This design was run with modified .lib files in place of the original ASAP7 PDK's. Gate delays, capacitances and power were changed (see the excerpt below), so these are not the results of the original ASAP7. The PDK's .lef, .gds and wire RC files are unchanged.

## config.mk

```make
export PLATFORM = asap7
export DESIGN_NAME = cyx_mem_access_unit
export DESIGN_NICKNAME = d
export VERILOG_FILES = /design/src/rtl/cyx_mem_pkg.sv /design/src/rtl/cyx_lane_align.sv /design/src/rtl/cyx_mem_access_unit.sv
export SDC_FILE = /design/constraint.sdc
export NUM_CORES = 1
export LEC_CHECK = 0
export ABC_AREA = 1
export BUFFER_PORTS_ARGS = -buffer_cell BUFx4_ASAP7_75t_R
export CAP_MARGIN = 20
export CORE_AREA = 3 3 19.7 19.9
export CORNER = TC
export DETAILED_ROUTE_END_ITERATION = 8
export DIE_AREA = 0 0 22.7 22.9
export PLACE_DENSITY = 0.65
export SYNTH_ARGS = -nofsm -noshare
export SYNTH_HDL_FRONTEND = slang
export SYNTH_SLANG_ARGS = --single-unit
export TC_NLDM_LIB_FILES = /design/modified/asap7sc7p5t_AO_RVT_TT_nldm_211120.lib /design/modified/asap7sc7p5t_INVBUF_RVT_TT_nldm_220122.lib /design/modified/asap7sc7p5t_OA_RVT_TT_nldm_211120.lib /design/modified/asap7sc7p5t_SIMPLE_RVT_TT_nldm_211120.lib /design/modified/asap7sc7p5t_SEQ_RVT_TT_nldm_220123.lib
```

## constraint.sdc

```tcl
# times in ps, capacitances in fF
create_clock -name clk -period 1605 [get_ports clk]
set_input_delay 0 -clock clk [delete_from_list [all_inputs] [get_ports clk]]
set_output_delay 0 -clock clk [all_outputs]
set_load 1 [all_outputs]
```

## src/rtl/cyx_mem_pkg.sv

```systemverilog
// Shared encodings and lane helpers for the nanoMIPS memory access unit.
// Optional misalignment trapping is selected by the CYX_MAU_MISALIGN_TRAP_EN macro.
package cyx_mem_pkg;

    typedef enum logic [1:0] {
        SZ_BYTE = 2'b00,
        SZ_HALF = 2'b01,
        SZ_WORD = 2'b10,
        SZ_RSVD = 2'b11
    } size_e;

    typedef enum logic [1:0] {
        ST_IDLE = 2'b00,
        ST_RD   = 2'b01,
        ST_WR   = 2'b10,
        ST_DONE = 2'b11
    } state_e;

    localparam int         LANE_W        = 8;
    localparam int         HALF_W        = 16;
    localparam logic [1:0] OFF_HALF_MASK = 2'b10;
    localparam logic [1:0] OFF_WORD_MASK = 2'b00;

    // Reserved size code behaves as a word access when it is not trapped.
    function automatic logic [1:0] eff_size(input logic [1:0] sz);
        return (sz == SZ_RSVD) ? SZ_WORD : sz;
    endfunction

    // Drops the address bits below the access size (forced alignment).
    function automatic logic [1:0] align_off(input logic [1:0] sz, input logic [1:0] off);
        logic [1:0] r;
        case (eff_size(sz))
            SZ_BYTE: r = off;
            SZ_HALF: r = off & OFF_HALF_MASK;
            default: r = off & OFF_WORD_MASK;
        endcase
        return r;
    endfunction

    function automatic logic is_misaligned(input logic [1:0] sz, input logic [1:0] off);
        return (sz == SZ_RSVD) ||
               ((sz == SZ_HALF) && off[0]) ||
               ((sz == SZ_WORD) && (off != 2'b00));
    endfunction

endpackage

```

## src/rtl/cyx_lane_align.sv

```systemverilog
// Combinational lane logic: merges store data into a RAM word and
// extracts/extends a load lane from a RAM word (little-endian lanes).
module cyx_lane_align
    import cyx_mem_pkg::*;
(
    input  logic [31:0] i_word,
    input  logic [31:0] i_wdata,
    input  logic [1:0]  i_size,
    input  logic [1:0]  i_off,
    input  logic        i_sext,
    output logic [31:0] o_merged,
    output logic [31:0] o_rdata
);

    logic [1:0]        w_size;
    logic [1:0]        w_off;
    logic [4:0]        w_bit_b;
    logic [4:0]        w_bit_h;
    logic [LANE_W-1:0] w_byte;
    logic [HALF_W-1:0] w_half;

    assign w_size  = eff_size(i_size);
    assign w_off   = align_off(i_size, i_off);
    assign w_bit_b = {w_off, 3'b000};
    assign w_bit_h = {w_off[1], 4'b0000};
    assign w_byte  = i_word[w_bit_b +: LANE_W];
    assign w_half  = i_word[w_bit_h +: HALF_W];

    always_comb begin
        o_merged = i_word;
        case (w_size)
            SZ_BYTE: o_merged[w_bit_b +: LANE_W] = i_wdata[LANE_W-1:0];
            SZ_HALF: o_merged[w_bit_h +: HALF_W] = i_wdata[HALF_W-1:0];
            default: o_merged = i_wdata;
        endcase
    end

    // Word loads pass straight through; sext only matters for sub-word lanes.
    always_comb begin
        case (w_size)
            SZ_BYTE: o_rdata = {{(32-LANE_W){i_sext & w_byte[LANE_W-1]}}, w_byte};
            SZ_HALF: o_rdata = {{(32-HALF_W){i_sext & w_half[HALF_W-1]}}, w_half};
            default: o_rdata = i_word;
        endcase
    end

endmodule

```

## src/rtl/cyx_mem_access_unit.sv

```systemverilog
// Load/store initiator between the core and a single-port word RAM.
// Define CYX_MAU_MISALIGN_TRAP_EN to reject misaligned/reserved accesses with err.
module cyx_mem_access_unit
    import cyx_mem_pkg::*;
#(
    parameter int ADDR_W = 32,
    parameter int DATA_W = 32
) (
    input  logic              clk,
    input  logic              rst,
    input  logic              req,
    input  logic              we,
    input  logic [1:0]        size,
    input  logic              sext,
    input  logic [ADDR_W-1:0] addr,
    input  logic [DATA_W-1:0] wdata,
    output logic              busy,
    output logic              done,
    output logic [DATA_W-1:0] rdata,
    output logic              err,
    output logic [ADDR_W-1:0] mem_adr,
    output logic [DATA_W-1:0] mem_din,
    output logic              mem_wren,
    input  logic [DATA_W-1:0] mem_dout
);

    state_e            r_state;
    state_e            w_next;
    logic              r_we;
    logic              r_sext;
    logic              r_err;
    logic [1:0]        r_size;
    logic [ADDR_W-1:0] r_addr;
    logic [DATA_W-1:0] r_wdata;
    logic [DATA_W-1:0] r_word_q;
    logic [DATA_W-1:0] r_rdata;
    logic              w_trap;
    logic              w_accept;
    logic              w_word_op;
    logic [DATA_W-1:0] w_word;
    logic [DATA_W-1:0] w_merged;
    logic [DATA_W-1:0] w_load;

`ifdef CYX_MAU_MISALIGN_TRAP_EN
    assign w_trap = is_misaligned(size, addr[1:0]);
`else
    assign w_trap = 1'b0;
`endif

    assign w_accept  = (r_state == ST_IDLE) && req;
    assign w_word_op = (eff_size(size) == SZ_WORD);

    // RD extracts straight from the RAM output; WR merges into the captured word.
    assign w_word = (r_state == ST_RD) ? mem_dout : r_word_q;

    cyx_lane_align u_align (
        .i_word   (w_word),
        .i_wdata  (r_wdata),
        .i_size   (r_size),
        .i_off    (r_addr[1:0]),
        .i_sext   (r_sext),
        .o_merged (w_merged),
        .o_rdata  (w_load)
    );

    always_ff @(posedge clk) begin
        if (rst) begin
            r_state <= ST_IDLE;
        end else begin
            r_state <= w_next;
        end
    end

    always_comb begin
        w_next = r_state;
        case (r_state)
            ST_IDLE: begin
                if (req) begin
                    if (w_trap) begin
                        w_next = ST_DONE;
                    end else if (we && w_word_op) begin
                        w_next = ST_WR;
                    end else begin
                        w_next = ST_RD;
                    end
                end
            end
            ST_RD:   w_next = r_we ? ST_WR : ST_DONE;
            ST_WR:   w_next = ST_DONE;
            default: w_next = ST_IDLE;
        endcase
    end

    always_comb begin
        busy     = (r_state != ST_IDLE);
        done     = (r_state == ST_DONE);
        err      = (r_state == ST_DONE) && r_err;
        mem_wren = (r_state == ST_WR);
        mem_din  = (r_state == ST_WR) ? w_merged : '0;
    end

    always_ff @(posedge clk) begin
        if (rst) begin
            r_we     <= 1'b0;
            r_sext   <= 1'b0;
            r_err    <= 1'b0;
            r_size   <= SZ_BYTE;
            r_addr   <= '0;
            r_wdata  <= '0;
            r_word_q <= '0;
            r_rdata  <= '0;
        end else begin
            if (w_accept) begin
                r_we    <= we;
                r_sext  <= sext;
                r_err   <= w_trap;
                r_size  <= size;
                r_addr  <= addr;
                r_wdata <= wdata;
            end
            if (r_state == ST_RD) begin
                r_word_q <= mem_dout;
                if (!r_we) begin
                    r_rdata <= w_load;
                end
            end
        end
    end

    assign rdata   = r_rdata;
    assign mem_adr = {r_addr[ADDR_W-1:2], 2'b00};

endmodule

```

## asap7_excerpts/config.mk

```make
# From asap7/config.mk (excerpt)
# The design's config.mk overrides what is set with ?=.
export DONT_USE_CELLS          = *x1p*_ASAP7* *xp*_ASAP7*
export DONT_USE_CELLS          += SDF* ICG*
export IO_PLACER_H             ?= M4
export IO_PLACER_V             ?= M5
export PLACE_DENSITY ?= 0.60
export MIN_ROUTING_LAYER       ?= M2
export MIN_CLK_ROUTING_LAYER   ?= M4
export MAX_ROUTING_LAYER       ?= M7
```

## asap7_excerpts/tech.lef

```lef
# From asap7/lef/asap7_tech_1x_201209.lef (excerpt)
LAYER M1
  TYPE ROUTING ;
  DIRECTION VERTICAL ;
  PITCH 0.036 ;
  WIDTH 0.018 ;
END M1
LAYER M2
  TYPE ROUTING ;
  DIRECTION HORIZONTAL ;
  WIDTH 0.018 ;
  PITCH 0.045 0.036 ;
END M2
LAYER M3
  TYPE ROUTING ;
  DIRECTION VERTICAL ;
  PITCH 0.036 ;
  WIDTH 0.018 ;
END M3
LAYER M4
  TYPE ROUTING ;
  DIRECTION HORIZONTAL ;
  PITCH 0.048 ;
  WIDTH 0.024 ;
END M4
LAYER M5
  TYPE ROUTING ;
  DIRECTION VERTICAL ;
  PITCH 0.048 ;
  WIDTH 0.024 ;
END M5
LAYER M6
  TYPE ROUTING ;
  DIRECTION HORIZONTAL ;
  PITCH 0.064 ;
  WIDTH 0.032 ;
END M6
LAYER M7
  TYPE ROUTING ;
  DIRECTION VERTICAL ;
  PITCH 0.064 ;
  WIDTH 0.032 ;
  TYPE ROUTING ;
  DIRECTION VERTICAL ;
END M7
# From asap7/lef/asap7sc7p5t_28_R_1x_220121a.lef (excerpt)
SITE asap7sc7p5t
  CLASS CORE ;
  SIZE 0.054 BY 0.270 ;
END asap7sc7p5t
```

## asap7_excerpts/setRC.tcl

```tcl
# From asap7/setRC.tcl (excerpt)
# Resistance in kohm and capacitance in fF, per um of wire. Final timing uses extracted values instead.
set_layer_rc -layer M2 -resistance 4.62311E-02 -capacitance 1.84542E-01
set_layer_rc -layer M3 -resistance 3.63251E-02 -capacitance 1.53955E-01
set_layer_rc -layer M4 -resistance 2.03083E-02 -capacitance 1.89434E-01
set_layer_rc -layer M5 -resistance 1.93005E-02 -capacitance 1.71593E-01
set_layer_rc -layer M6 -resistance 1.18619E-02 -capacitance 1.76146E-01
set_layer_rc -layer M7 -resistance 1.25311E-02 -capacitance 1.47030E-01
set_wire_rc -signal -resistance 3.23151E-02 -capacitance 1.73323E-01
set_wire_rc -clock -resistance 5.13971E-02 -capacitance 1.44549E-01
```

## asap7_excerpts/modified/cells.lib

```liberty
/* Modified .lib (not the original ASAP7 values) */
/* An excerpt, not the whole library; the values are the modified ones that the flow read. Cells:
   for some kinds of gate, the type with the most instances after synthesis of run 1. It also covers
   part of the worst setup path after synthesis of run 1. Delay tables are given for some arcs of
   that path, cut to the rows and columns near its slews and loads. Further tables are examples,
   with their first few index points only. All files have the units and conditions of the first.
   Everything else is left out. */
/* /design/modified/asap7sc7p5t_AO_RVT_TT_nldm_211120.lib (modified) */
library (asap7sc7p5t_AO_RVT_TT_nldm_211120) {
  delay_model : table_lookup;
  capacitive_load_unit (1,ff);
  leakage_power_unit : "1pW";
  time_unit : "1ps";
  voltage_unit : "1V";
  nom_voltage : 0.7;
  lu_table_template (delay_template_7x7_x1) {
    variable_1 : input_net_transition;
    variable_2 : total_output_net_capacitance;
  }
  power_lut_template (power_template_7x7_x1) {
    variable_1 : input_transition_time;
    variable_2 : total_output_net_capacitance;
  }
  cell (AO21x1_ASAP7_75t_R) {
    area : 0.08748;
    leakage_power () {
      value : 55.8132;
    }
    pin (Y) {
      direction : output;
      function : "(A1 * A2) + (B)";
      internal_power () {
        related_pin : "B";
        when : "(!A1 * !A2)";
        rise_power (power_template_7x7_x1) {
          index_1 ("5, 10");
          index_2 ("0.72, 1.44, 2.88");
          values ( \
            "0.146554, 0.152433, 0.157245", \
            "0.140522, 0.146069, 0.151058" \
          );
        }
      }
    }
    pin (A1) {
      direction : input;
      capacitance : 0.817357;
    }
    pin (A2) {
      direction : input;
      capacitance : 0.837929;
    }
    pin (B) {
      direction : input;
      capacitance : 0.838983;
    }
  }
  cell (AOI21x1_ASAP7_75t_R) {
    area : 0.11664;
    pin (Y) {
      direction : output;
      function : "(!A1 * !B) + (!A2 * !B)";
      timing () {
        related_pin : "A1";
        timing_sense : negative_unate;
        timing_type : combinational;
        cell_rise (delay_template_7x7_x1) {
          index_1 ("10, 20, 40, 80");
          index_2 ("0.72, 1.44, 2.88, 5.76, 11.52");
          values ( \
            "12.5431, 15.9322, 22.4949, 35.3424, 60.8074", \
            "15.0323, 18.7985, 25.3734, 38.3439, 63.8964", \
            "18.5451, 23.0242, 30.8552, 44.1835, 69.8201", \
            "23.4821, 29.2467, 38.8775, 54.9206, 82.0282" \
          );
        }
      }
    }
    pin (A1) {
      direction : input;
      capacitance : 1.6354;
    }
    pin (A2) {
      direction : input;
      capacitance : 1.41603;
    }
    pin (B) {
      direction : input;
      capacitance : 1.66752;
    }
  }
}
/* /design/modified/asap7sc7p5t_INVBUF_RVT_TT_nldm_220122.lib (modified) */
library (asap7sc7p5t_INVBUF_RVT_TT_nldm_211120) {
  lu_table_template (delay_template_7x7_x1) {
    variable_1 : input_net_transition;
    variable_2 : total_output_net_capacitance;
  }
  cell (BUFx2_ASAP7_75t_R) {
    area : 0.0729;
    leakage_power () {
      value : 77.7628;
    }
    pin (Y) {
      direction : output;
      function : "A";
      timing () {
        related_pin : "A";
        timing_sense : positive_unate;
        timing_type : combinational;
        cell_rise (delay_template_7x7_x1) {
          index_1 ("80, 160");
          index_2 ("5.76, 11.52, 23.04");
          values ( \
            "56.6611, 71.4135, 100.461", \
            "69.4653, 84.2528, 113.331" \
          );
        }
      }
    }
    pin (A) {
      direction : input;
      capacitance : 0.683877;
    }
  }
  cell (INVx1_ASAP7_75t_R) {
    area : 0.04374;
    leakage_power () {
      value : 33.7648;
    }
    pin (Y) {
      direction : output;
      function : "!A";
      timing () {
        related_pin : "A";
        timing_sense : negative_unate;
        timing_type : combinational;
        cell_rise (delay_template_7x7_x1) {
          index_1 ("80, 160");
          index_2 ("5.76, 11.52");
          values ( \
            "55.9492, 80.2918", \
            "77.0139, 109.283" \
          );
        }
      }
    }
    pin (A) {
      direction : input;
      capacitance : 0.911294;
    }
  }
}
/* /design/modified/asap7sc7p5t_OA_RVT_TT_nldm_211120.lib (modified) */
library (asap7sc7p5t_OA_RVT_TT_nldm_211120) {
  lu_table_template (delay_template_7x7_x1) {
    variable_1 : input_net_transition;
    variable_2 : total_output_net_capacitance;
  }
  power_lut_template (power_template_7x7_x1) {
    variable_1 : input_transition_time;
    variable_2 : total_output_net_capacitance;
  }
  cell (OA21x2_ASAP7_75t_R) {
    area : 0.10206;
    leakage_power () {
      value : 103.137;
    }
    pin (Y) {
      direction : output;
      function : "(A1 * B) + (A2 * B)";
      timing () {
        related_pin : "A1";
        timing_sense : positive_unate;
        timing_type : combinational;
        cell_rise (delay_template_7x7_x1) {
          index_1 ("5, 10, 20");
          index_2 ("1.44, 2.88, 5.76");
          values ( \
            "29.8696, 35.092, 44.1565", \
            "32.0233, 37.2422, 46.2954", \
            "36.711, 41.8507, 50.9198" \
          );
        }
      }
      internal_power () {
        related_pin : "B";
        when : "(!A1 * A2)";
        rise_power (power_template_7x7_x1) {
          index_1 ("5, 10, 20");
          index_2 ("1.44, 2.88");
          values ( \
            "0.140738, 0.147539", \
            "0.137738, 0.144334", \
            "0.134347, 0.137401" \
          );
        }
      }
    }
    pin (A1) {
      direction : input;
      capacitance : 0.615699;
    }
    pin (A2) {
      direction : input;
      capacitance : 0.649229;
    }
    pin (B) {
      direction : input;
      capacitance : 0.635646;
    }
  }
}
/* /design/modified/asap7sc7p5t_SIMPLE_RVT_TT_nldm_211120.lib (modified) */
library (asap7sc7p5t_SIMPLE_RVT_TT_nldm_211120) {
  lu_table_template (delay_template_7x7_x1) {
    variable_1 : input_net_transition;
    variable_2 : total_output_net_capacitance;
  }
  cell (AND2x2_ASAP7_75t_R) {
    area : 0.08748;
    leakage_power () {
      value : 101.854;
    }
    pin (Y) {
      direction : output;
      function : "(A * B)";
      timing () {
        related_pin : "A";
        timing_sense : positive_unate;
        timing_type : combinational;
        cell_rise (delay_template_7x7_x1) {
          index_1 ("5, 10");
          index_2 ("1.44, 2.88");
          values ( \
            "26.2929, 31.1413", \
            "27.9319, 32.7657" \
          );
        }
      }
    }
    pin (A) {
      direction : input;
      capacitance : 0.623491;
    }
    pin (B) {
      direction : input;
      capacitance : 0.678955;
    }
  }
  cell (NAND2x1_ASAP7_75t_R) {
    area : 0.08748;
    leakage_power () {
      value : 61.1278;
    }
    pin (Y) {
      direction : output;
      function : "(!A) + (!B)";
    }
    pin (A) {
      direction : input;
      capacitance : 1.11891;
    }
    pin (B) {
      direction : input;
      capacitance : 1.11907;
    }
  }
  cell (NAND3x1_ASAP7_75t_R) {
    area : 0.16038;
    pin (Y) {
      direction : output;
      function : "(!A) + (!B) + (!C)";
      timing () {
        related_pin : "A";
        timing_sense : negative_unate;
        timing_type : combinational;
        cell_fall (delay_template_7x7_x1) {
          index_1 ("20, 40");
          index_2 ("1.44, 2.88, 5.76, 11.52");
          values ( \
            "18.8684, 25.2716, 36.6827, 59.5159", \
            "23.9334, 32.4277, 45.7757, 68.4941" \
          );
        }
      }
    }
    pin (A) {
      direction : input;
      capacitance : 1.46175;
    }
    pin (B) {
      direction : input;
      capacitance : 1.42417;
    }
    pin (C) {
      direction : input;
      capacitance : 1.36504;
    }
  }
  cell (NOR2x1_ASAP7_75t_R) {
    area : 0.08748;
    leakage_power () {
      value : 66.4709;
    }
    pin (Y) {
      direction : output;
      function : "(!A * !B)";
      timing () {
        related_pin : "A";
        timing_sense : negative_unate;
        timing_type : combinational;
        cell_rise (delay_template_7x7_x1) {
          index_1 ("5, 10");
          index_2 ("0.72, 1.44, 2.88");
          values ( \
            "13.2945, 17.3134, 25.2307", \
            "15.4483, 19.4989, 27.4574" \
          );
        }
      }
    }
    pin (A) {
      direction : input;
      capacitance : 1.50204;
    }
    pin (B) {
      direction : input;
      capacitance : 1.52577;
    }
  }
  cell (OR3x1_ASAP7_75t_R) {
    area : 0.08748;
    leakage_power () {
      value : 59.2719;
    }
    pin (Y) {
      direction : output;
      function : "(A) + (B) + (C)";
      timing () {
        related_pin : "A";
        timing_sense : positive_unate;
        timing_type : combinational;
        cell_rise (delay_template_7x7_x1) {
          index_1 ("5, 10");
          index_2 ("0.72, 1.44, 2.88");
          values ( \
            "17.03, 20.9472, 28.3913", \
            "19.1749, 23.0847, 30.5405" \
          );
        }
      }
    }
    pin (A) {
      direction : input;
      capacitance : 0.774877;
    }
    pin (B) {
      direction : input;
      capacitance : 0.724511;
    }
    pin (C) {
      direction : input;
      capacitance : 0.724886;
    }
  }
  cell (TIELOx1_ASAP7_75t_R) {
    area : 0.04374;
    leakage_power () {
      value : 0.92713;
    }
    pin (L) {
      direction : output;
      function : "0";
    }
  }
}
/* /design/modified/asap7sc7p5t_SEQ_RVT_TT_nldm_220123.lib (modified) */
library (asap7sc7p5t_SEQ_RVT_TT_nldm_220123) {
  lu_table_template (delay_template_7x7) {
    variable_1 : input_net_transition;
    variable_2 : total_output_net_capacitance;
  }
  power_lut_template (passive_power_template_7x1) {
    variable_1 : input_transition_time;
  }
  cell (DFFHQNx1_ASAP7_75t_R) {
    area : 0.2916;
    leakage_power () {
      value : 163.113;
    }
    pin (QN) {
      direction : output;
      function : "IQN";
      timing () {
        related_pin : "CLK";
        timing_sense : non_unate;
        timing_type : rising_edge;
        cell_fall (delay_template_7x7) {
          index_1 ("5, 10, 20");
          index_2 ("2.88, 5.76, 11.52");
          values ( \
            "101.385, 122.758, 158.245", \
            "104.375, 125.749, 161.226", \
            "110.001, 131.381, 166.871" \
          );
        }
      }
    }
    pin (CLK) {
      direction : input;
      capacitance : 0.731093;
      internal_power () {
        when : "(!D * !QN)";
        fall_power (passive_power_template_7x1) {
          index_1 ("5, 10, 20");
          values ( \
            "0.751726, 0.747231, 0.739503" \
          );
        }
      }
    }
    pin (D) {
      direction : input;
      capacitance : 0.860586;
    }
    ff (IQN,IQNN) {
      clocked_on : "CLK";
      next_state : "!D";
    }
  }
}
```

Results with the modified .lib:
# The excerpt's cells in the synthesized netlist of run 1
[synth_cells_by_type]
columns = ["cell", "count", "total_area_um2"]
rows = [
  ["OA21x2", 164, 16.738],
  ["DFFHQNx1", 134, 39.074],
  ["AO21x1", 134, 11.722],
  ["INVx1", 119, 5.205],
  ["BUFx2", 94, 6.853],
  ["AOI21x1", 81, 9.448],
  ["NAND2x1", 46, 4.024],
  ["AND2x2", 30, 2.624],
  ["NOR2x1", 20, 1.750],
  ["NAND3x1", 5, 0.802],
  ["OR3x1", 3, 0.262],
  ["TIELOx1", 1, 0.044],
  ["other types (14)", 87, 10.950],
  ["all cells", 918, 109.496],
]

# Slew, load and delay along the worst setup path after synthesis of run 1
# No wires, ideal clock.
[synth_path_start]
path_kind = "flip-flop to flip-flop"
launch_clock_arrival_ps = 0.0
[synth_path_arcs]
columns = ["cell", "pins", "edge_in_out", "input_transition_ps", "fanout", "load_cap_fF", "arc_delay_ps"]
rows = [
  ["DFFHQNx1", "CLK->QN", "rise->fall", 0.0, 5, 5.31, 116.4],
  ["INVx1", "A->Y", "fall->rise", 86.5, 8, 8.85, 71.1],
  ["BUFx6f", "A->Y", "rise->rise", 94.2, 10, 9.45, 49.0],
  ["NAND3x1", "A->Y", "rise->fall", 26.0, 3, 2.90, 27.5],
  ["AO21x1", "A1->Y", "fall->fall", 44.7, 1, 1.64, 39.5],
  ["AOI21x1", "A1->Y", "fall->rise", 18.8, 8, 10.74, 60.1],
  ["BUFx2", "A->Y", "rise->rise", 116.9, 10, 14.60, 85.1],
  ["AOI22x1", "B1->Y", "rise->fall", 86.8, 1, 1.64, 28.8],
  ["AOI21x1", "A1->Y", "fall->rise", 41.8, 1, 0.86, 19.7],
]
[synth_capture]
arrival_ps = 497.1
t_required_ps = 1568.9
path_slack_ps = 1071.7

Results with the modified .lib:
==> results.sh, run 1 <==
export IMPL_die_y_um=22.9
export IMPL_fmax_mhz=1220
export IMPL_whs_endpoint="r_size[0]"
export IMPL_synthTopCellsByCount="OA21x2 (164), AO21x1 (134), DFFHQNx1 (134)"
export IMPL_clk_path_buf_depth=2
export IMPL_register_area_um2=39.1
export IMPL_cts_tree="built"
export IMPL_slew_headroom_pct=23.2
export IMPL_tightest_slew_ps=246
export IMPL_grt_pass1_vias=8934
export IMPL_ys_seq_area_share_pct=35.7
export IMPL_drive_gt1_share_pct=58.6
export IMPL_drtPass1Iterations=4
export IMPL_swShare_pct=36.2
export IMPL_dp_slack_ps=857
export IMPL_die_area_um2=520
export IMPL_hold_start="size[0]"
export IMPL_tns_ps=0
export IMPL_viasPerCell=6.52
export IMPL_grt_use_total_pct=7.91
export IMPL_period_share_pct=51.1
export IMPL_multiInputGateArea_um2=57.2
export IMPL_via_count=10466
export IMPL_slew_viol_final=0
export IMPL_synth_area_leaders="DFFHQNx1 (36%), OA21x2 (15%), AO21x1 (11%), AOI21x1 (8.6%), BUFx2 (6.3%)"
export IMPL_synthCells=918
export IMPL_synth_top_cell_area_share_pct=35.7
export IMPL_syn_to_final_growth_pct=49.7
export IMPL_power_density_nw_per_um2=2640
export IMPL_grtUsagem3_pct=13.9
export IMPL_endpoint_kind="primary output"
export IMPL_ios=203
export IMPL_fin_nets=1573
export IMPL_r2r_cells=10
export IMPL_rsz0062_at_grt="false"
export IMPL_yosys_register_bits=134
export IMPL_worst_slack_ps=785
export IMPL_rr_startpoint="r_size[1]"
export IMPL_totalWireLength_um=3740
export IMPL_rows=61
export IMPL_synth_most_common_cell="OA21x2"
export IMPL_placed_cells=1154
export IMPL_clkPwrFrac_pct=27.8
export IMPL_yosysTopAreaCell="DFFHQNx1"
export IMPL_start_kind="flop"
export IMPL_clock_skew_final_ps=8.86
export IMPL_cp_arrival_ps=820
export IMPL_pwr_share_seq_pct=37.2
export IMPL_grtUsagem2_pct=17.5
export IMPL_crit_required_ps=1605
export IMPL_antenna_cells=0
export IMPL_crit_type="flop to primary output"
export IMPL_hold_viol=0
export IMPL_synth_distinct_cells=26
export IMPL_min_path_cells=6
export IMPL_port_buffers=199
export IMPL_cts_root_buf="BUFx4"
export IMPL_core_um2=274
export IMPL_timing_rr_end="rdata[10]"
export IMPL_period_needed_ps=820
export IMPL_hp_class="primary input to flop"
export IMPL_initial_utilization_pct=40.0
export IMPL_synth_warnings=1
export IMPL_reg2reg_slack_ps=834
export IMPL_fin_cells=1605
export IMPL_status="finished clean"
export IMPL_clk_pin_slew_worst_paths_ps=25
export IMPL_die_w_um=22.7
export IMPL_combPwrFrac_pct=35.0
export IMPL_syn_mean_instance_area_um2=0.119
export IMPL_dr_first_iter_drc_count=185
export IMPL_irDropWorstVdd_v=0.00112
export IMPL_grt_pass1_wl_um=5140
export IMPL_cts_sinks=134
export IMPL_grt_max_degree=53
export IMPL_gp_congestion=0.567
export IMPL_wire_per_inst_um=2.33
export IMPL_htreeDepth=4
export IMPL_p_int_uw=277
export IMPL_clk_latency_ps=125
export IMPL_ant_nets=0
export IMPL_grt_busiest_layer="M2"
export IMPL_drv_cap=0
export IMPL_async_flop_share_pct=0
export IMPL_grt_ovfl_total=0
export IMPL_synthFlopType="DFFHQNx1"
export IMPL_cts_buffers=17
export IMPL_fillCellCount=1369
export IMPL_synth_area_um2=109
export IMPL_p_sw_uw=157
export IMPL_dp_hpwl_um=2550
export IMPL_critPathMaxFanout=35
export IMPL_drc=0
export IMPL_p_leak_uw=0.0944
export IMPL_setup_viol=0
export IMPL_use_m4_pct=4.53
[cell families (layout without fill, tap and decap cells)]
| kind of cell | after synthesis | in the layout | synth area share (%) |
|---|---|---|---|
| flip-flops | 134 | 134 | 35.7 |
| buffers and inverters | 224 | 787 | 12.1 |
| AND/OR/NAND/NOR | 119 | 119 | 9.96 |
| other | 1 | 3 | 0.0399 |
| AO/OA/AOI/OAI | 440 | 440 | 42.3 |
[layout make-up]
type | instances | area share [%]
clock inverter | 13 | 1.43
clock buffer | 19 | 2.45
sequential | 134 | 23.8
multi-input combinational | 559 | 34.9
tap | 122 | 2.17
tie | 3 | 0.0800
inverter | 122 | 3.33
timing repair buffer | 633 | 31.8
[state kept, by name, summed over array words and instances, names as in the netlist]
name      flops
r_addr       32
r_sext        1
r_size        2
r_state       2
r_wdata      32
r_we          1
r_word_q     32
rdata        32
[layout by cell type (no fill, tap or decap), drive strengths merged]
cell	n
DFFHQN	134
NOR2	21
INV	130
OR3	3
AO22	8
AOI211	2
TIELO	3
NAND2	47
BUF	652
AND3	12
AND4	1
AOI21	81
CKINVDC	5
AND2	30
AOI221	2
NAND3	5
AO21	134
OAI21	19
AO32	1
AOI22	29
OA21	164
[stage by stage]
stage / total power (uW) / cell area (um^2) / hold slack, ps / utilization [%]
4_1_cts: 425 / 151 / -53.6 / 55.0
2_1_floorplan: 269 / 110 / 14.7 / -
5_1_grt: 444 / 164 / 0.189 / 59.9
3_5_place_dp: 296 / 127 / 46.6 / 46.4
3_3_place_gp: 295 / 127 / 46.5 / 46.4
6_report: 434 / 164 / 2.42 / 59.9
[power groups by stage]
stage | clock [uW] | combinational (uW) | sequential (uW)
finish | 121 | 152 | 161
global route | 124 | 158 | 162
CTS | 121 | 143 | 161
detailed placement | 0 | 129 | 167
global placement | 0 | 129 | 167
floorplan | 0 | 103 | 166
[repair_timing]
action / in CTS / in global routing
hold buffers: 238 / 181
resized for setup: 0 / 0
setup buffers: 0 / 0
endpoints found under the hold margin: 133 / 115
[per-layer routing]
metal	wire, um	part of all wire (%)
M3	1690	45
M6	0	0
M2	1380	37
M5	168	4.5
M4	495	13
M7	0	0
[worst max-delay path, stage by stage, from the launching register on]
cell and delay, ps:
DFFHQNx2 106, BUFx3 76, INVx3 106, NOR2x2 117, AND2x2 98, INVx1 52
AO22x1 39, NAND2x1 21, AOI21x1 19, BUFx4 47
[how the worst max path moves through the flow]
stage,startpoint,end,slack [ps],depth (start not counted)
2_1_floorplan,r_state[0],rdata[22],1072,8
3_3_place_gp,r_size[1],rdata[8],862,10
3_5_place_dp,r_size[1],rdata[9],857,10
4_1_cts,r_size[1],mem_din[18],783,9
5_1_grt,r_size[1],mem_din[17],760,9
6_report,r_size[1],mem_din[16],785,9
Note: power is estimated with default switching activity, not from simulation.
==> run 2, diff against run 1 <==
--- a/config.mk
+++ b/config.mk
@@ -5,14 +5,14 @@
 export SDC_FILE = /design/constraint.sdc
 export NUM_CORES = 1
 export LEC_CHECK = 0
-export ABC_AREA = 1
+export ABC_AREA = 0
 export BUFFER_PORTS_ARGS = -buffer_cell BUFx4_ASAP7_75t_R
 export CAP_MARGIN = 20
-export CORE_AREA = 3 3 19.7 19.9
+export CORE_AREA = 3 3 20.1 20.3
 export CORNER = TC
 export DETAILED_ROUTE_END_ITERATION = 8
-export DIE_AREA = 0 0 22.7 22.9
-export PLACE_DENSITY = 0.65
+export DIE_AREA = 0 0 23.1 23.3
+export PLACE_DENSITY = 0.67
 export SYNTH_ARGS = -nofsm -noshare
 export SYNTH_HDL_FRONTEND = slang
 export SYNTH_SLANG_ARGS = --single-unit
==> constraint.sdc (replaced) <==
# times in ps, capacitances in fF
create_clock -name clk -period 705 [get_ports clk]
set_input_delay 0 -clock clk [delete_from_list [all_inputs] [get_ports clk]]
set_output_delay 0 -clock clk [all_outputs]
set_load 1 [all_outputs]
Results with the modified .lib:
==> results.sh, run 2 <==
export IMPL_synth_area_um2=115
export IMPL_grt_pass1_vias=9392
export IMPL_p_sw_uw=359
export IMPL_status="finished clean"
export IMPL_viasPerCell=7.33
export IMPL_grt_pass1_wl_um=5530
export IMPL_die_w_um=23.1
export IMPL_ys_seq_area_share_pct=33.9
export IMPL_routed_wl_m3_um=1780
export IMPL_pwr_share_seq_pct=37.7
export IMPL_rows=63
export IMPL_clock_skew_final_ps=8.36
export IMPL_drv_cap=0
export IMPL_clk_pin_slew_worst_paths_ps=25
export IMPL_slew_viol_final=0
export IMPL_cts_tree="built"
export IMPL_syn_to_final_growth_pct=40.5
export IMPL_register_area_um2=39.1
export IMPL_tns_ps=0
export IMPL_period_needed_ps=683
export IMPL_synth_fa_ha_area_share_pct=0
export IMPL_dp_slack_ps=169
export IMPL_synth_distinct_cells=30
export IMPL_final_common_cell="BUFx2"
export IMPL_clkPwrFrac_pct=26.7
export IMPL_rr_startpoint="r_state[0]"
export IMPL_critPathMaxFanout=36
export IMPL_fin_nets=1489
export IMPL_cts_buffers=17
export IMPL_synth_compound_area_share_pct=36.1
export IMPL_dr_first_iter_drc_count=369
export IMPL_syn_mean_instance_area_um2=0.123
export IMPL_ant_nets=0
export IMPL_synth_area_leaders="DFFHQNx1 (34%), OA211x2 (13%), NAND2x1 (8.3%), BUFx2 (7.2%), AO221x1 (6.2%)"
export IMPL_endpoint_kind="primary output"
export IMPL_synth_xor_area_share_pct=0
export IMPL_min_path_cells=5
export IMPL_cts_setup_buffers=0
export IMPL_combPwrFrac_pct=35.7
export IMPL_crit_type="flop to primary output"
export IMPL_port_buffers=199
export IMPL_gp_congestion=0.585
export IMPL_synth_comb_area_leader="compound AO/OA/AOI/OAI gates"
export IMPL_rsz0062_at_grt="false"
export IMPL_hp_class="primary input to flop"
export IMPL_yosys_register_bits=134
export IMPL_r2r_cells=7
export IMPL_cp_arrival_ps=683
export IMPL_clk_latency_ps=124
export IMPL_grt_use_total_pct=8.26
export IMPL_drtPass1Iterations=4
export IMPL_worst_slack_ps=22.2
export IMPL_synthTopCellsByCount="DFFHQNx1 (134), OA211x2 (126), BUFx2 (113)"
export IMPL_cp_startpoint="r_addr[1]"
export IMPL_power_density_nw_per_um2=6260
export IMPL_p_int_uw=652
export IMPL_grt_ovfl_total=0
export IMPL_timing_rr_end="r_wdata[17]"
export IMPL_reg2reg_slack_ps=99
export IMPL_crit_required_ps=705
export IMPL_routed_wl_m4_um=643
export IMPL_cts_root_buf="BUFx4"
export IMPL_start_kind="flop"
export IMPL_hold_viol=0
export IMPL_initial_utilization_pct=39.7
export IMPL_htreeDepth=4
export IMPL_dp_hpwl_um=2720
export IMPL_drc=0
export IMPL_m2Wirelength_um=1370
export IMPL_setup_viol=0
export IMPL_hold_start="mem_dout[21]"
export IMPL_synth_top_cell_area_share_pct=33.9
export IMPL_async_flop_share_pct=0
export IMPL_die_area_um2=538
export IMPL_synth_most_common_cell="DFFHQNx1"
export IMPL_wire_per_inst_um=2.63
export IMPL_layout_common_cells="BUFx2 (342), BUFx4 (200), DFFHQNx1 (130)"
export IMPL_period_share_pct=96.9
export IMPL_tightest_slew_ps=290
export IMPL_grt_max_degree=137
export IMPL_core_um2=290
export IMPL_yosysTopAreaCell="DFFHQNx1"
export IMPL_drive_gt1_share_pct=58.8
export IMPL_yosys_area_share_simple_pct=17.4
export IMPL_fillCellCount=1422
export IMPL_p_leak_uw=0.0932
export IMPL_multiInputGateArea_um2=61.6
export IMPL_ios=203
export IMPL_cts_sinks=134
export IMPL_slew_headroom_pct=9.30
export IMPL_irDropWorstVdd_v=0.00225
export IMPL_synthCells=934
export IMPL_antenna_cells=0
export IMPL_synthFlopType="DFFHQNx1"
export IMPL_synth_warnings=1
export IMPL_clk_path_buf_depth=2
export IMPL_totalWireLength_um=4010
export IMPL_swShare_pct=35.5
export IMPL_via_count=11184
export IMPL_whs_endpoint="r_word_q[21]"
export IMPL_fmax_mhz=1460
export IMPL_die_y_um=23.3
[run 2: cell types whose count changed after synthesis, sizes merged, moves of 43 or more]
cell,before,now
AO221,0,50
AO21,134,28
AOI21,81,38
OA211,0,126
OA21,164,28
NAND2,47,109
[run 2: layout make-up]
| cell class | count | share of cell area (%) |
|---|---|---|
| Multi-Input combinational cell | 568 | 38.1 |
| Timing Repair Buffer | 559 | 29.2 |
| Sequential cell | 134 | 24.2 |
| Inverter | 103 | 2.86 |
| Clock buffer | 20 | 2.57 |
| Tap cell | 126 | 2.27 |
| Clock inverter | 12 | 0.712 |
| Tie cell | 3 | 0.0811 |
[run 2: worst max path at each step]
stage / to / slack (ps) / cells after the start
finish: mem_din[29] / 22 / 7
global route: mem_din[29] / 10 / 7
CTS: mem_din[29] / 29 / 7
detailed placement: mem_din[29] / 169 / 7
global placement: mem_din[29] / 174 / 7
floorplan: rdata[11] / 245 / 7
[run 2: critical path, cell delays in order (launching register included)]
cell	delay (ps)
DFFHQNx2	137
INVx6	51
AND4x1	124
BUFx3	71
NAND2x1	18
OA211x2	63
OA31x2	43
BUFx4	43
[run 2: kinds of logic (layout without fill, tap and decap cells)]
| logic type | Yosys count | after routing |
|---|---|---|
| compound gates | 340 | 340 |
| buf+inv | 231 | 694 |
| simple gates | 228 | 228 |
| flops | 134 | 134 |
| other cells | 1 | 3 |
[run 2: power groups by stage]
stage | logic [uW] | clock network [uW] | registers, uW
floorplan | 257 | 0 | 386
global placement | 314 | 0 | 393
detailed placement | 314 | 0 | 393
CTS | 345 | 270 | 381
global route | 374 | 278 | 383
finish | 361 | 270 | 381
[run 2: routing by layer]
layer,global-route usage [%],part of all wire [%]
M2,17.6,34
M3,15.2,44
M4,5.09,16
M5,2.56,5.2
M6,0,0
M7,0,0
[run 2: what timing repair did]
action / CTS / global route
gates resized for setup: 0 / 0
hold buffers: 238 / 104
endpoints found under the hold margin: 109 / 89
[run 2: metrics by stage]
stage          instance area [um^2]  hold WS, ps  power (uW)  util, %  instances
2_1_floorplan                   115         28.0         643        -        936
3_3_place_gp                    131         57.5         707     45.3       1151
3_5_place_dp                    131         58.0         708     45.3       1151
4_1_cts                         154        -39.3         996     53.1       1421
5_1_grt                         162        0.917        1030     55.7       1525
6_report                        162         1.55        1010     55.7       1525
==> run 3, diff against run 2 <==
--- a/config.mk
+++ b/config.mk
@@ -12,7 +12,7 @@
 export CORNER = TC
 export DETAILED_ROUTE_END_ITERATION = 8
 export DIE_AREA = 0 0 23.1 23.3
-export PLACE_DENSITY = 0.67
+export PLACE_DENSITY = 0.65
 export SYNTH_ARGS = -nofsm -noshare
 export SYNTH_HDL_FRONTEND = slang
 export SYNTH_SLANG_ARGS = --single-unit
==> constraint.sdc (replaced) <==
# times in ps, capacitances in fF
create_clock -name clk -period 760 [get_ports clk]
set_input_delay 38 -clock clk [delete_from_list [all_inputs] [get_ports clk]]
set_output_delay 38 -clock clk [all_outputs]
set_load 1 [all_outputs]
Results with the modified .lib:
==> results.sh, run 3 (synthesized netlist as in run 2, its figures left out) <==
export IMPL_status="finished, violations left"
export IMPL_violations="slew limit"
export IMPL_hold_viol=0
export IMPL_final_common_cell="BUFx4"
export IMPL_die_w_um=23.1
export IMPL_die_y_um=23.3
export IMPL_fin_nets=1317
export IMPL_endpoint_kind="primary output"
export IMPL_cp_startpoint="r_state[1]"
export IMPL_syn_to_final_growth_pct=29.6
export IMPL_period_share_pct=94.7
export IMPL_period_needed_ps=720
export IMPL_grt_pass1_wl_um=5390
export IMPL_drc=0
export IMPL_rsz0062_at_grt="false"
export IMPL_ios=203
export IMPL_drive_gt1_share_pct=53.0
export IMPL_grt_ovfl_total=0
export IMPL_via_count=10337
export IMPL_core_um2=290
export IMPL_ant_nets=0
export IMPL_clock_skew_final_ps=8.61
export IMPL_drtPass1Iterations=5
export IMPL_hold_start="mem_dout[25]"
export IMPL_dp_hpwl_um=2780
export IMPL_r2r_cells=6
export IMPL_power_density_nw_per_um2=6070
export IMPL_highest_layer="M5"
export IMPL_critPathMaxFanout=37
export IMPL_slew_viol_final=9
export IMPL_clk_pin_slew_worst_paths_ps=26
export IMPL_wire_per_inst_um=2.80
export IMPL_grt_max_degree=137
export IMPL_die_area_um2=538
export IMPL_cp_arrival_ps=682
export IMPL_grt_use_total_pct=8.08
export IMPL_routed_wl_m3_um=1620
export IMPL_initial_utilization_pct=39.7
export IMPL_slew_headroom_pct=-1.05
export IMPL_layout_common_cells="BUFx4 (201), BUFx2 (173), DFFHQNx1 (130)"
export IMPL_irDropWorstVdd_v=0.00186
export IMPL_clk_latency_ps=125
export IMPL_setup_worst_path_end="mem_din[4]"
export IMPL_p_leak_uw=0.0850
export IMPL_clk_path_buf_depth=2
export IMPL_setup_viol=0
export IMPL_port_buffers=199
export IMPL_hp_class="primary input to flop"
export IMPL_drv_cap=0
export IMPL_cts_tree="built"
export IMPL_cts_sinks=134
export IMPL_m2Wirelength_um=1290
export IMPL_cts_root_buf="BUFx4"
export IMPL_tightest_slew_ps=323
export IMPL_placed_cells=1148
export IMPL_htreeDepth=4
export IMPL_tns_ps=0
export IMPL_routed_wl_m4_um=673
export IMPL_antenna_cells=0
export IMPL_crit_required_ps=722
export IMPL_rr_startpoint="r_state[0]"
export IMPL_grt_pass1_vias=9023
export IMPL_totalWireLength_um=3790
export IMPL_rows=63
export IMPL_gp_congestion=0.605
export IMPL_start_kind="flop"
export IMPL_fin_cells=1353
export IMPL_cts_repair_resized=0
export IMPL_fmax_mhz=1390
export IMPL_dr_first_iter_drc_count=356
export IMPL_crit_type="flop to primary output"
export IMPL_finalPower_uw=905
export IMPL_cts_buffers=17
export IMPL_viasPerCell=7.64
export IMPL_timing_rr_end="r_wdata[19]"
export IMPL_cts_setup_buffers=0
export IMPL_reg2reg_slack_ps=144
[run 3: cell types whose count changed in the layout (fill, tap and decap cells not counted), moves of 2 or more]
cell          change
INVx6             -2
CKINVDCx5p33      +2
INVx5             -2
BUFx2           -169
INVx4             +3
BUFx3             -3
[run 3: critical path, stage by stage, from the launching register on]
cell	delay, ps
DFFHQNx2	149
INVx2	107
AND2x2	127
OA211x2	116
BUFx4	40
[run 3: metal layers]
| metal | vias to the layer above | global-route usage [%] |
|---|---|---|
| M4 | 137 | 5.29 |
| M1 | 3879 | - |
| M7 | - | 0 |
| M3 | 914 | 14.5 |
| M2 | 5407 | 17.1 |
| M6 | 0 | 0 |
| M5 | 0 | 2.88 |
[run 3: final cells by class]
| type | count | area [um^2] |
|---|---|---|
| well taps | 126 | 3.67 |
| fillers | 1489 | 141 |
| clock buffers | 19 | 3.79 |
| flip-flops and latches | 134 | 39.1 |
| multi-input cells | 568 | 61.6 |
| inverters | 103 | 4.62 |
| clock inverters | 13 | 1.62 |
| repair buffers | 387 | 34.6 |
| tie cells | 3 | 0.131 |
[run 3: per-stage QoR]
stage / utilization [%] / worst slack, ps / instance area (um^2) / hold WS, ps
floorplan: - / 300 / 115 / 66.0
global route: 51.4 / 20.5 / 149 / 0.321
global placement: 45.2 / 174 / 131 / 77.0
finish: 51.4 / 40.4 / 149 / 3.34
detailed placement: 45.2 / 177 / 131 / 77.1
CTS: 51.0 / 41.9 / 148 / 0.269
[run 3: worst min path at each step]
stage	end	slack (ps)	cells after the start
final	r_word_q[25]	3	3
after global routing	r_word_q[5]	0.3	4
after CTS	r_word_q[6]	0.3	4
after detailed placement	r_state[0]	77	2
after global placement	r_state[0]	77	2
after floorplan	r_addr[0]	66	1
[run 3: report_power, final]
group	leakage [uW]	switching (uW)	internal, uW
Sequential	0.0215	28.7	325
Clock	0.00417	133	106
Combinational	0.0593	162	150
[run 3: timing repair]
action	CTS	global route
hold buffers	156	17
endpoints found under the setup margin	0	0
endpoints found under the hold margin	95	17
